[config.mk]
export PLATFORM = ihp-sg13g2
export DESIGN_NAME = ecall_controller_flat
export DESIGN_NICKNAME = d
export VERILOG_FILES = /design/src/rtl/ecall_controller_pkg.sv /design/src/rtl/ecall_controller_if.sv /design/src/rtl/ecall_controller_button_debounce.sv /design/src/rtl/ecall_controller.sv /design/src/flat_wrapper.sv
export SDC_FILE = /design/constraint.sdc
export NUM_CORES = 1
export LEC_CHECK = 0
export BUFFER_PORTS_ARGS = -buffer_cell sg13g2_buf_2
export CAP_MARGIN = 0
export CORE_MARGIN = 20
export CORE_UTILIZATION = 40
export CTS_CLUSTER_SIZE = 8
export DETAILED_ROUTE_END_ITERATION = 10
export GPL_TIMING_DRIVEN = 0
export PLACE_DENSITY = 0.67
export SYNTH_ARGS = -nofsm -noshare
export SYNTH_HDL_FRONTEND = slang
export SYNTH_SLANG_ARGS = --single-unit
[constraint.sdc]
create_clock -name clk -period 1.4 [get_ports clk]
set_input_delay 0.14 -clock clk [delete_from_list [all_inputs] [get_ports clk]]
set_output_delay 0.14 -clock clk [all_outputs]
set_load 0.01 [all_outputs]
[src/rtl/ecall_controller_pkg.sv]
// Shared constants and types for the environment-call controller.
package ecall_controller_pkg;

  localparam logic [6:0]  OPC_SYSTEM    = 7'b1110011;
  localparam logic [31:0] SVC_PRINT_INT = 32'd1;
  localparam logic [31:0] SVC_READ_INT  = 32'd5;
  localparam logic [31:0] SVC_EXIT      = 32'd10;

  typedef enum logic [2:0] {
    ST_IDLE         = 3'd0,
    ST_WAIT_PRESS   = 3'd1,
    ST_WAIT_RELEASE = 3'd2,
    ST_WRITEBACK    = 3'd3,
    ST_HALT         = 3'd4
  } state_t;

endpackage

[src/rtl/ecall_controller_if.sv]
// Signal bundle between the CPU/front panel and the ecall controller.
// Handshake: the controller samples ecall_valid/a7/a0 on every rising clk
// edge; while stall is high the CPU holds the same ecall presented. rf_we and
// disp_valid are single-cycle strobes qualifying rf_waddr/rf_wdata and
// disp_data respectively; there is no back-pressure on either.
interface ecall_controller_if;
  import ecall_controller_pkg::*;

  logic        ecall_valid;
  logic [31:0] a7;
  logic [31:0] a0;
  logic        confirm;
  logic [7:0]  sw;
  logic        stall;
  logic        rf_we;
  logic [4:0]  rf_waddr;
  logic [31:0] rf_wdata;
  logic [31:0] disp_data;
  logic        disp_valid;
  logic        halted;
  logic        busy;
  state_t      dbg_state;

  modport master (
    output ecall_valid, a7, a0, confirm, sw,
    input  stall, rf_we, rf_waddr, rf_wdata, disp_data, disp_valid,
           halted, busy, dbg_state
  );

  modport slave (
    input  ecall_valid, a7, a0, confirm, sw,
    output stall, rf_we, rf_waddr, rf_wdata, disp_data, disp_valid,
           halted, busy, dbg_state
  );
endinterface

[src/rtl/ecall_controller_button_debounce.sv]
// Button conditioning: 2-flop synchronizer, debounce counter and one-cycle
// press/release pulses on the debounced level.
module button_debounce #(
  parameter int DEBOUNCE_CYCLES = 1000000
) (
  input  logic clk,
  input  logic rst,
  input  logic btn_i,
  output logic press_o,
  output logic release_o
);
  localparam int CW = $clog2(DEBOUNCE_CYCLES + 1);
  localparam logic [CW-1:0] CNT_LAST = CW'(DEBOUNCE_CYCLES - 1);

  logic          sync1_q, sync2_q;
  logic          stable_q;
  logic [CW-1:0] cnt_q;
  logic          press_q, release_q;

  // Synchronize, count consecutive disagreement, flip the stable level on expiry
  always_ff @(posedge clk) begin
    if (rst) begin
      sync1_q   <= 1'b0;
      sync2_q   <= 1'b0;
      stable_q  <= 1'b0;
      cnt_q     <= '0;
      press_q   <= 1'b0;
      release_q <= 1'b0;
    end else begin
      sync1_q   <= btn_i;
      sync2_q   <= sync1_q;
      press_q   <= 1'b0;
      release_q <= 1'b0;
      if (sync2_q == stable_q) begin
        cnt_q <= '0;
      end else if (cnt_q == CNT_LAST) begin
        cnt_q     <= '0;
        stable_q  <= ~stable_q;
        press_q   <= ~stable_q;
        release_q <= stable_q;
      end else begin
        cnt_q <= cnt_q + 1'b1;
      end
    end
  end

  assign press_o   = press_q;
  assign release_o = release_q;
endmodule

[src/rtl/ecall_controller.sv]
// Environment-call sequencer: print, operator-confirmed switch read with a0
// write-back, and sticky halt. Owns the pipeline stall line.
module ecall_controller
  import ecall_controller_pkg::*;
#(
  parameter int DEBOUNCE_CYCLES = 1000000,
  parameter int A0_INDEX        = 10
) (
  input logic               clk,
  input logic               rst,
  ecall_controller_if.slave bus
);
  state_t      state_q;
  logic [31:0] rf_wdata_q;
  logic [31:0] disp_data_q;
  logic        disp_valid_q;
  logic        press_edge, release_edge;
  logic        idle, svc_blocking;

  button_debounce #(.DEBOUNCE_CYCLES(DEBOUNCE_CYCLES)) u_confirm (
    .clk       (clk),
    .rst       (rst),
    .btn_i     (bus.confirm),
    .press_o   (press_edge),
    .release_o (release_edge)
  );

  // Service sequencing; a held button never produces press_edge, so entry
  // into WAIT_PRESS always needs a fresh press
  always_ff @(posedge clk) begin
    if (rst) begin
      state_q      <= ST_IDLE;
      rf_wdata_q   <= '0;
      disp_data_q  <= '0;
      disp_valid_q <= 1'b0;
    end else begin
      disp_valid_q <= 1'b0;
      case (state_q)
        ST_IDLE: begin
          if (bus.ecall_valid) begin
            if (bus.a7 == SVC_PRINT_INT) begin
              disp_data_q  <= bus.a0;
              disp_valid_q <= 1'b1;
            end else if (bus.a7 == SVC_READ_INT) begin
              state_q <= ST_WAIT_PRESS;
            end else if (bus.a7 == SVC_EXIT) begin
              state_q <= ST_HALT;
            end
          end
        end
        ST_WAIT_PRESS:   if (press_edge) state_q <= ST_WAIT_RELEASE;
        ST_WAIT_RELEASE: begin
          if (release_edge) begin
            rf_wdata_q <= {24'b0, bus.sw};
            state_q    <= ST_WRITEBACK;
          end
        end
        ST_WRITEBACK:    state_q <= ST_IDLE;
        ST_HALT:         state_q <= ST_HALT;
        default:         state_q <= ST_IDLE;
      endcase
    end
  end

  // Blocking services stall in the very cycle they are decoded
  assign idle         = (state_q == ST_IDLE);
  assign svc_blocking = (bus.a7 == SVC_READ_INT) || (bus.a7 == SVC_EXIT);

  assign bus.stall      = !idle || (bus.ecall_valid && svc_blocking);
  assign bus.rf_we      = (state_q == ST_WRITEBACK);
  assign bus.rf_waddr   = 5'(A0_INDEX);
  assign bus.rf_wdata   = rf_wdata_q;
  assign bus.disp_data  = disp_data_q;
  assign bus.disp_valid = disp_valid_q;
  assign bus.halted     = (state_q == ST_HALT);
  assign bus.busy       = !idle;
  assign bus.dbg_state  = state_q;
endmodule

[src/flat_wrapper.sv]
// flat-port wrapper written by rule: the top's interface ports become plain ports
module ecall_controller_flat import ecall_controller_pkg::*;
#(
  parameter int DEBOUNCE_CYCLES = 1000000,
  parameter int A0_INDEX        = 10
)
  (clk, rst, bus_ecall_valid, bus_a7, bus_a0, bus_confirm, bus_sw, bus_stall, bus_rf_we, bus_rf_waddr, bus_rf_wdata, bus_disp_data, bus_disp_valid, bus_halted, bus_busy, bus_dbg_state);
  ecall_controller_if bus_i ();
  input logic clk;
  input logic rst;
  input wire logic [$bits(bus_i.ecall_valid)-1:0] bus_ecall_valid;
  input wire logic [$bits(bus_i.a7)-1:0] bus_a7;
  input wire logic [$bits(bus_i.a0)-1:0] bus_a0;
  input wire logic [$bits(bus_i.confirm)-1:0] bus_confirm;
  input wire logic [$bits(bus_i.sw)-1:0] bus_sw;
  output wire logic [$bits(bus_i.stall)-1:0] bus_stall;
  output wire logic [$bits(bus_i.rf_we)-1:0] bus_rf_we;
  output wire logic [$bits(bus_i.rf_waddr)-1:0] bus_rf_waddr;
  output wire logic [$bits(bus_i.rf_wdata)-1:0] bus_rf_wdata;
  output wire logic [$bits(bus_i.disp_data)-1:0] bus_disp_data;
  output wire logic [$bits(bus_i.disp_valid)-1:0] bus_disp_valid;
  output wire logic [$bits(bus_i.halted)-1:0] bus_halted;
  output wire logic [$bits(bus_i.busy)-1:0] bus_busy;
  output wire logic [$bits(bus_i.dbg_state)-1:0] bus_dbg_state;
  assign bus_i.ecall_valid = bus_ecall_valid;
  assign bus_i.a7 = bus_a7;
  assign bus_i.a0 = bus_a0;
  assign bus_i.confirm = bus_confirm;
  assign bus_i.sw = bus_sw;
  assign bus_stall = bus_i.stall;
  assign bus_rf_we = bus_i.rf_we;
  assign bus_rf_waddr = bus_i.rf_waddr;
  assign bus_rf_wdata = bus_i.rf_wdata;
  assign bus_disp_data = bus_i.disp_data;
  assign bus_disp_valid = bus_i.disp_valid;
  assign bus_halted = bus_i.halted;
  assign bus_busy = bus_i.busy;
  assign bus_dbg_state = bus_i.dbg_state;
  ecall_controller #(.DEBOUNCE_CYCLES(DEBOUNCE_CYCLES), .A0_INDEX(A0_INDEX)) u_core (.clk(clk), .rst(rst), .bus(bus_i));
endmodule
======== After elaboration in Yosys (flattened, before gate mapping) ========
Cells that the tools add are included.
storage, ports and cells
  word-level logic and storage cells ...... 50
  output and inout port bits .............. 77
  bits in registers ....................... 69
operators by class
  equal/unequal tests ..................... 14
  reductions and logical operators ........ 12
  add/subtract/negate cells ............... 1
  bitwise logic cells ..................... 5
  mux-type cells .......................... 8
operator list
  operator               count
  $eq 32x1->1 const B    1
  $eq 32x3->1 const B    1
  $eq 32x4->1 const B    1
  $add 20x1->20 const B  1
  $eq 20x20->1 const B   1
  $mux 3                 6
  $pmux 3 s4             1
  $reduce_or 3->1        3
  $ne 2x2->1 const B     4
  $eq 3x2->1 const B     2
  $not 1->1              5
  $reduce_and 5->1       1
  $reduce_and 2->1       2
  $eq 3x1->1 const B     1
  $eq 3x3->1 const B     1
  $logic_not 3->1        1
  $ne 3x3->1 const B     1
  $reduce_and 3->1       1
  $logic_or 1x1->1       2
  $eq 1x1->1             1
  $logic_and 1x1->1      1
  $logic_not 1->1        1
  $mux 1                 1

======== Longest topological paths before layout ========
Gate-level depths: netlist (run 1).
  depth in word-level cells ............... 6
  gate-level depth with buffers ........... 5

======== Hierarchy ========
A second synthesis (run 1) with hierarchy kept.
second synthesis, totals
  cell total of the unflattened synthesis .. 394
  area, all modules ....................... 6644.3 sq um
modules (own cells, without submodules)
  module            instances  cells each  seq. area each (sq um)  area each (sq um)
  ecall_controller  1          262         2155.5                  4356.3
  button_debounce   1          132         1224.7                  2288.0

======== Worst setup path after synthesis (run 1) ========
OpenSTA, ideal clock, no wires.
  path type ............................... register to register
  from .................................... reg u_core.state_q[0] (netlist: u_core.bus.dbg_state[0])
  to ...................................... reg u_core.disp_data_q[0] (netlist: u_core.bus.disp_data[0])
  cell stages (with the launch flop) ...... 6
  library setup time ...................... 122 ps
  required time ........................... 1278 ps
  arrival time ............................ 1053 ps
  clock period less this slack ............ 1175 ps
  path slack .............................. 225 ps
  cell sequence ........................... dfrbpq_1 > nor3_2 > nand4_1 > nor3_2 > buf_8 > mux2_1
on the way
  longest elaborated chain between the ends .. 2
RTL lines
  element                            line                    source
  from (decl)                        ecall_controller.sv:13  state_t state_q;
  from (signal assigned)             ecall_controller.sv:32  state_q <= ST_IDLE;
  from (signal assigned)             ecall_controller.sv:45  state_q <= ST_WAIT_PRESS;
  from (signal assigned)             ecall_controller.sv:47  state_q <= ST_HALT;
  $logic_not 3->1                    ecall_controller.sv:38  case (state_q)
  $reduce_and 3->1 (no source line)  n/a
  to (signal assigned)               ecall_controller.sv:42  disp_data_q <= bus.a0;
  to (decl)                          ecall_controller.sv:15  logic [31:0] disp_data_q;
No other way between the ends.
A chain may end at the register's enable or synchronous reset.

======== Final worst setup path (run 1) ========
  from .................................... reg u_core.u_confirm.cnt_q[0]
  to ...................................... reg u_core.u_confirm.cnt_q[18]
on the way
  longest elaborated chain between the ends .. 2
RTL lines
  element                                                line                                    source
  from (decl)                                            ecall_controller_button_debounce.sv:17  logic [CW-1:0] cnt_q;
  from (signal assigned)                                 ecall_controller_button_debounce.sv:42  cnt_q <= cnt_q + 1'b1;
  branches (longest 2 deep; another with $add 20x1->20)  n/a
Parallel ways; which one is timed is not known.

==> results of run 1 <==
## area by class of cell
class,count,area (um2)
timing repair buffer,157,1480
clock inverter,11,59.9
clock buffer,17,392
buffer,46,399
sequential,69,3390
tie,98,711
multi-input combinational,254,2810
fill,865,6740
inverter,12,65.3
## through the flow
step | power (mW) | hold slack (ps)
finish | 4.35 | 66.8
global route | 4.48 | 42.2
CTS | 4.37 | 50.1
detailed placement | 2.90 | 250
global placement | 2.89 | 251
floorplan | 2.80 | 196
## power by group
part           switching, mW  internal, mW  total (mW)
Combinational          0.114         0.113       0.227
Sequential           0.00143          2.67        2.67
Clock                  0.566         0.883        1.45
## routing by layer
layer   GRT usage (%)  wire [um]  part of all wire (%)
Metal2           17.6       8130                    52
Metal3           12.2       7340                    47
Metal4              0        148                  0.95
Metal5              0          0                     0
## sequential cells by signal, summed over array words and instances, names as in the netlist
signal and count:
u_core.u_confirm.sync2_q 1, u_core.bus.disp_data 32, u_core.u_confirm.stable_q 1, u_core.bus.disp_valid 1, u_core.u_confirm.sync1_q 1, u_core.u_confirm.release_o 1
u_core.bus.dbg_state 3, u_core.u_confirm.press_o 1, u_core.bus.rf_wdata 8, u_core.u_confirm.cnt_q 20
## worst register-to-register path: cells and delay by family, from the launching register on
| family | cells | stage delay (ps) |
|---|---|---|
| DFF | 1 | 210 |
| AOI/OAI and AO/OA | 1 | 170 |
| and+or+nand+nor | 3 | 520 |
| buffers and inverters | 2 | 250 |
## synth_stat cells, types with 4 or more instances
| library cell | number | share of area (%) |
|---|---|---|
| xnor2_1 | 11 | 2.4 |
| and4_1 | 5 | 1.1 |
| nand2_1 | 23 | 2.5 |
| nor2b_1 | 71 | 9.7 |
| dfrbpq_1 | 69 | 51 |
| xor2_1 | 6 | 1.3 |
| mux2_1 | 33 | 9.0 |
| o21ai_1 | 6 | 0.82 |
| buf_1 | 42 | 4.6 |
| inv_1 | 12 | 0.98 |
| nand3_1 | 7 | 0.95 |
| a21oi_1 | 10 | 1.4 |
| nor3_1 | 20 | 2.7 |
| or4_1 | 4 | 0.87 |
| nand4_1 | 11 | 1.8 |
| buf_8 | 4 | 1.4 |
| nor4_1 | 19 | 3.1 |
| nor2_1 | 12 | 1.3 |
## worst max-delay path by stage
| stage | startpoint | end | slack [ps] | cells after the start |
|---|---|---|---|---|
| after global placement | bus_a7[21] | u_core.bus.disp_data[4]$_SDFFE_PP0P_ | -6 | 6 |
| final | u_core.u_confirm.cnt_q[0]$_SDFF_PP0_ | u_core.u_confirm.cnt_q[18]$_SDFF_PP0_ | 90 | 6 |
| after CTS | u_core.u_confirm.cnt_q[16]$_SDFF_PP0_ | u_core.u_confirm.cnt_q[11]$_SDFF_PP0_ | 20 | 7 |
| after global routing | u_core.bus.dbg_state[2]$_SDFFE_PP0P_ | u_core.bus.disp_data[1]$_SDFFE_PP0P_ | 0.6 | 7 |
| after detailed placement | bus_a7[14] | u_core.bus.disp_data[1]$_SDFFE_PP0P_ | -240 | 7 |
| after floorplan | u_core.bus.dbg_state[0]$_SDFFE_PP0P_ | u_core.bus.disp_data[0]$_SDFFE_PP0P_ | 220 | 5 |
## timing repair
action	4_1_cts	5_1_grt
setup endpoints to repair	34	33
hold buffers	10	0
gates resized for setup	6	5
pin swaps	1	6
hold endpoints to repair	10	0
setup buffers	2	6
## kinds of logic after synthesis
group                  count (synthesis)  synth area share [%]
buffers and inverters                 58                  6.98
AO/OA/AOI/OAI                         19                  2.83
XOR/XNOR                              17                  3.71
other                                  2                 0.218
AND/OR/NAND/NOR                      185                  26.5
multiplexers                          33                  8.99
flip-flops                            69                  50.8
==> impl_metrics.toml, run 1 <==
[cells_and_area]
finalNetCount = 731
final_cells = 664
fin_area_um2 = 9310
n_antenna_cell = 0
drive_above_1_share_pct = 24.1
most-common-layout-cells = "buf_2 (130), nor2b_1 (71), tiehi (71), dfrbpq_1 (66), buf_1 (58)"
syn2layout_area_growth_pct = 39.8
fin_util_pct = 58.0
final_common_cell = "buf_2"

[setup_path]
critical_path_required_ps = 1570
crit_chain = "nand4_1 -> buf_1 -> buf_2 -> or4_1 -> or3_1 -> a221oi_1"
r2r_cells = 6
path_class = "reg -> reg"
critPathMaxStageDelay_ps = 250
worstPathMaxFanout = 8
critPathCaptureType = "register"
reg2reg_slack_ps = 90
cp_slowest_cell = "or4_1"
r2r_end = "u_core.u_confirm.cnt_q[18]$_SDFF_PP0_"
critPathArrivalTime_ps = 1480
reg2reg_from = "u_core.u_confirm.cnt_q[0]$_SDFF_PP0_"
crit_buf_inv = 2
startpoint_type = "register"
critical_path.top_delay_family = "simple AND/OR/NAND/NOR gates"

[yosys]
syn_area_um2 = 6660
synth_area_per_cell_um2 = 17.4
ys_seq_area_share_pct = 50.8
ys_seq_elements = 69
synth_ff_type = "dfrbpq_1"
synthCells = 383
synth_cell_types = 28
yosys_warnings = 1

[clocking]
clockBufferDepth = 2
clkSinkCount = 69
cts_tree = "built"
clock_latency_ps = 330
cts_max_level = 4
numCtsBuffers = 17
clk_pin_slew_ps = 30
cts_root_buf = "buf_4"

[place]
pre_cts_ws_ps = -243
placed_cell_area_um2 = 8590
gp_congestion = 0.592
dp.cells = 618
hpwl_um = 12600
numPortBuffers = 122

[min_path]
hold_depth = 3
min_to = "u_core.bus.disp_data[23]$_SDFFE_PP0P_"
worstHoldPathType = "in -> reg"
min-delay-start = "bus_a0[23]"

[timing]
setup_violations = 0
tightest_slew_ps = 402
layout_setup_ws_ps = 94.5
relSlewSlack_pct = 84.0
rsz0062_at_grt = "no"
fin_skew_ps = 4.21
fmax_mhz = 766
fin_crit_ps = 1310
finalMaxSlewViolations = 0
drv_fanout = 1
hold_viol_final = 0
fin_crit_sh_pct = 93.3
totalNegativeSetupSlack_ps = 0

[routing]
via_count = 3289
wirelength_um = 15600
routed_via_density = 4.95
ant_nets = 0
drc = 0
detail_route.wl_per_cell_um = 23.5
first_iter_violations = 118
firstDrtPassIters = 4

[run_status]
violations = "fanout limit"
status = "complete, but fails checks"

[floorplan]
fp-row-count = 33
nWellTaps = 0
start_util_pct = 41.5
dieWidth_um = 169
coreArea_um2 = 16000
pin_count = 153
die_area_um2 = 28600
dieHeight_um = 169

[grt]
grt_max_degree = 17
globalRouteOverflowTotal = 0
grt_first_pass_wirelength_um = 23400
grt_pass1_vias = 3508
antenna_found_initial = 0
grt_use_total_pct = 7.31

[power_and_ir_drop]
ir_worst_vdd_mv = 4.18
p_leak_nw = 474
p_per_area_nw_per_um2 = 467

[flow_run]
cap_violations = 0
Power figures use the tool's default switching activity.
==> inputs of run 2 (changes only) <==
--- a/config.mk
+++ b/config.mk
@@ -7,6 +7,7 @@
 export LEC_CHECK = 0
 export BUFFER_PORTS_ARGS = -buffer_cell sg13g2_buf_2
 export CAP_MARGIN = 0
+export CORE_ASPECT_RATIO = 0.8
 export CORE_MARGIN = 20
 export CORE_UTILIZATION = 40
 export CTS_CLUSTER_SIZE = 8
==> impl_metrics.toml, run 2 (same netlist as run 1, synthesis figures left out) <==
[clocking]
cts_tree = "built"
cts_root_buf = "buf_8"
clockBufferDepth = 2
clk_pin_slew_ps = 30
clock_latency_ps = 290
cts_max_level = 4
clkSinkCount = 69
numCtsBuffers = 17

[power_and_ir_drop]
p_per_area_nw_per_um2 = 557
ir_worst_vdd_mv = 7.11
p_leak_nw = 446

[cells_and_area]
finalNetCount = 725
final_common_cell = "buf_2"
num-fill-cells = 838
drive_above_1_share_pct = 24.0
most-common-layout-cells = "buf_2 (124), nor2b_1 (71), tiehi (71), dfrbpq_1 (66), buf_1 (59)"
n_antenna_cell = 0
fin_area_um2 = 9590
largest_reg_flops = 32
syn2layout_area_growth_pct = 44.1

[timing]
fin_crit_ps = 1310
fin_skew_ps = 5.60
rsz0062_at_grt = "no"
setup_violations = 0
fin_crit_sh_pct = 93.5
finalMaxSlewViolations = 0
drv_fanout = 1
layout_setup_ws_ps = 91.0
fmax_mhz = 764
hold_ws_ps = 22.3
hold_viol_final = 0
relSlewSlack_pct = 85.5
tightest_slew_ps = 364

[place]
pre_cts_ws_ps = -258
numPortBuffers = 122
placed_cell_area_um2 = 8590
gp_congestion = 0.606
hpwl_um = 12600

[setup_path]
path_class = "reg -> reg"
critical_path_required_ps = 1560
critPathArrivalTime_ps = 1470
critPathCaptureType = "register"
worstPathMaxFanout = 8
startpoint_type = "register"

[routing]
routed_via_density = 4.89
first_iter_violations = 156
wirelength_um = 15500
drc = 0
ant_nets = 0
detail_route.wl_per_cell_um = 23.6
firstDrtPassIters = 4
via_count = 3219

[grt]
grt-busiest-layer = "Metal2"
globalRouteOverflowTotal = 0
grt_max_degree = 17
metal4_usage_pct = 0
antenna_found_initial = 0
use_metal2_pct = 17.7
grt_use_total_pct = 7.41
grt_first_pass_wirelength_um = 23500
grt_pass1_vias = 3572
metal3_usage_pct = 12.5

[flow_run]
cap_violations = 0

[floorplan]
dieHeight_um = 155
fp-row-count = 29
nWellTaps = 0
die_area_um2 = 28600
coreArea_um2 = 15800
start_util_pct = 42.2
pin_count = 153
dieWidth_um = 184

[min_path]
worstHoldPathType = "in -> reg"

[run_status]
status = "complete, but fails checks"
violations = "fanout limit"
[run 2: path summary, 6_finish.rpt]
| path | cells after the start | end | from | slack [ps] |
|---|---|---|---|---|
| max | 7 | u_core.u_confirm.cnt_q[9]$_SDFF_PP0_ | u_core.u_confirm.cnt_q[16]$_SDFF_PP0_ | 90 |
| max reg2reg | 7 | u_core.u_confirm.cnt_q[9]$_SDFF_PP0_ | u_core.u_confirm.cnt_q[16]$_SDFF_PP0_ | 90 |
| min reg2reg | 1 | u_core.u_confirm.sync2_q$_SDFF_PP0_ | u_core.u_confirm.sync1_q$_SDFF_PP0_ | 260 |
| min | 3 | u_core.bus.rf_wdata[6]$_SDFFE_PP0P_ | bus_sw[6] | 20 |
[run 2: where the power goes]
group	internal, mW	switching (mW)
clock	1.73	0.718
combinational	0.106	0.111
sequential	2.67	0.00140
total	4.51	0.830
[run 2: layout make-up]
cell class                 instances  area (um2)  share of cell area, %
timing repair buffer             151        1410                   14.7
clock buffer                      17         749                   7.81
multi-input combinational        254        2810                   29.3
inverter                          12        65.3                  0.681
buffer                            46         399                   4.16
sequential                        69        3390                   35.3
tie                               98         711                   7.41
clock inverter                    11        59.9                  0.624
[run 2: layer usage]
layer   up-vias  routed length (um)
Metal1     1783                   -
Metal2     1400                7950
Metal3       36                7350
Metal4        0                 220
Metal5        -                   0
[run 2: critical path, stage by stage (launching register included)]
cell      delay [ps]
dfrbpq_1         230
nand3_1          180
or4_1            240
nor3_2           120
buf_4            150
buf_8             80
buf_2            120
nor3_1            60
[run 2: stage by stage]
| stage | setup TNS, ps | instances | utilization, % | power, mW |
|---|---|---|---|---|
| floorplan | 0 | 479 | - | 2.80 |
| global placement | 0 | 601 | 53.6 | 2.88 |
| detailed placement | -6530 | 618 | 54.4 | 2.90 |
| CTS | 0 | 653 | 60.3 | 5.37 |
| global route | 0 | 658 | 60.8 | 5.48 |
| finish | 0 | 658 | 60.8 | 5.34 |
[run 2: what timing repair did]
action	in CTS	in global routing
gates cloned	0	0
hold buffers	5	0
gates resized for setup	4	10
hold endpoints to repair	5	0
pin swaps	2	6
setup buffers	2	5
setup endpoints to repair	32	35
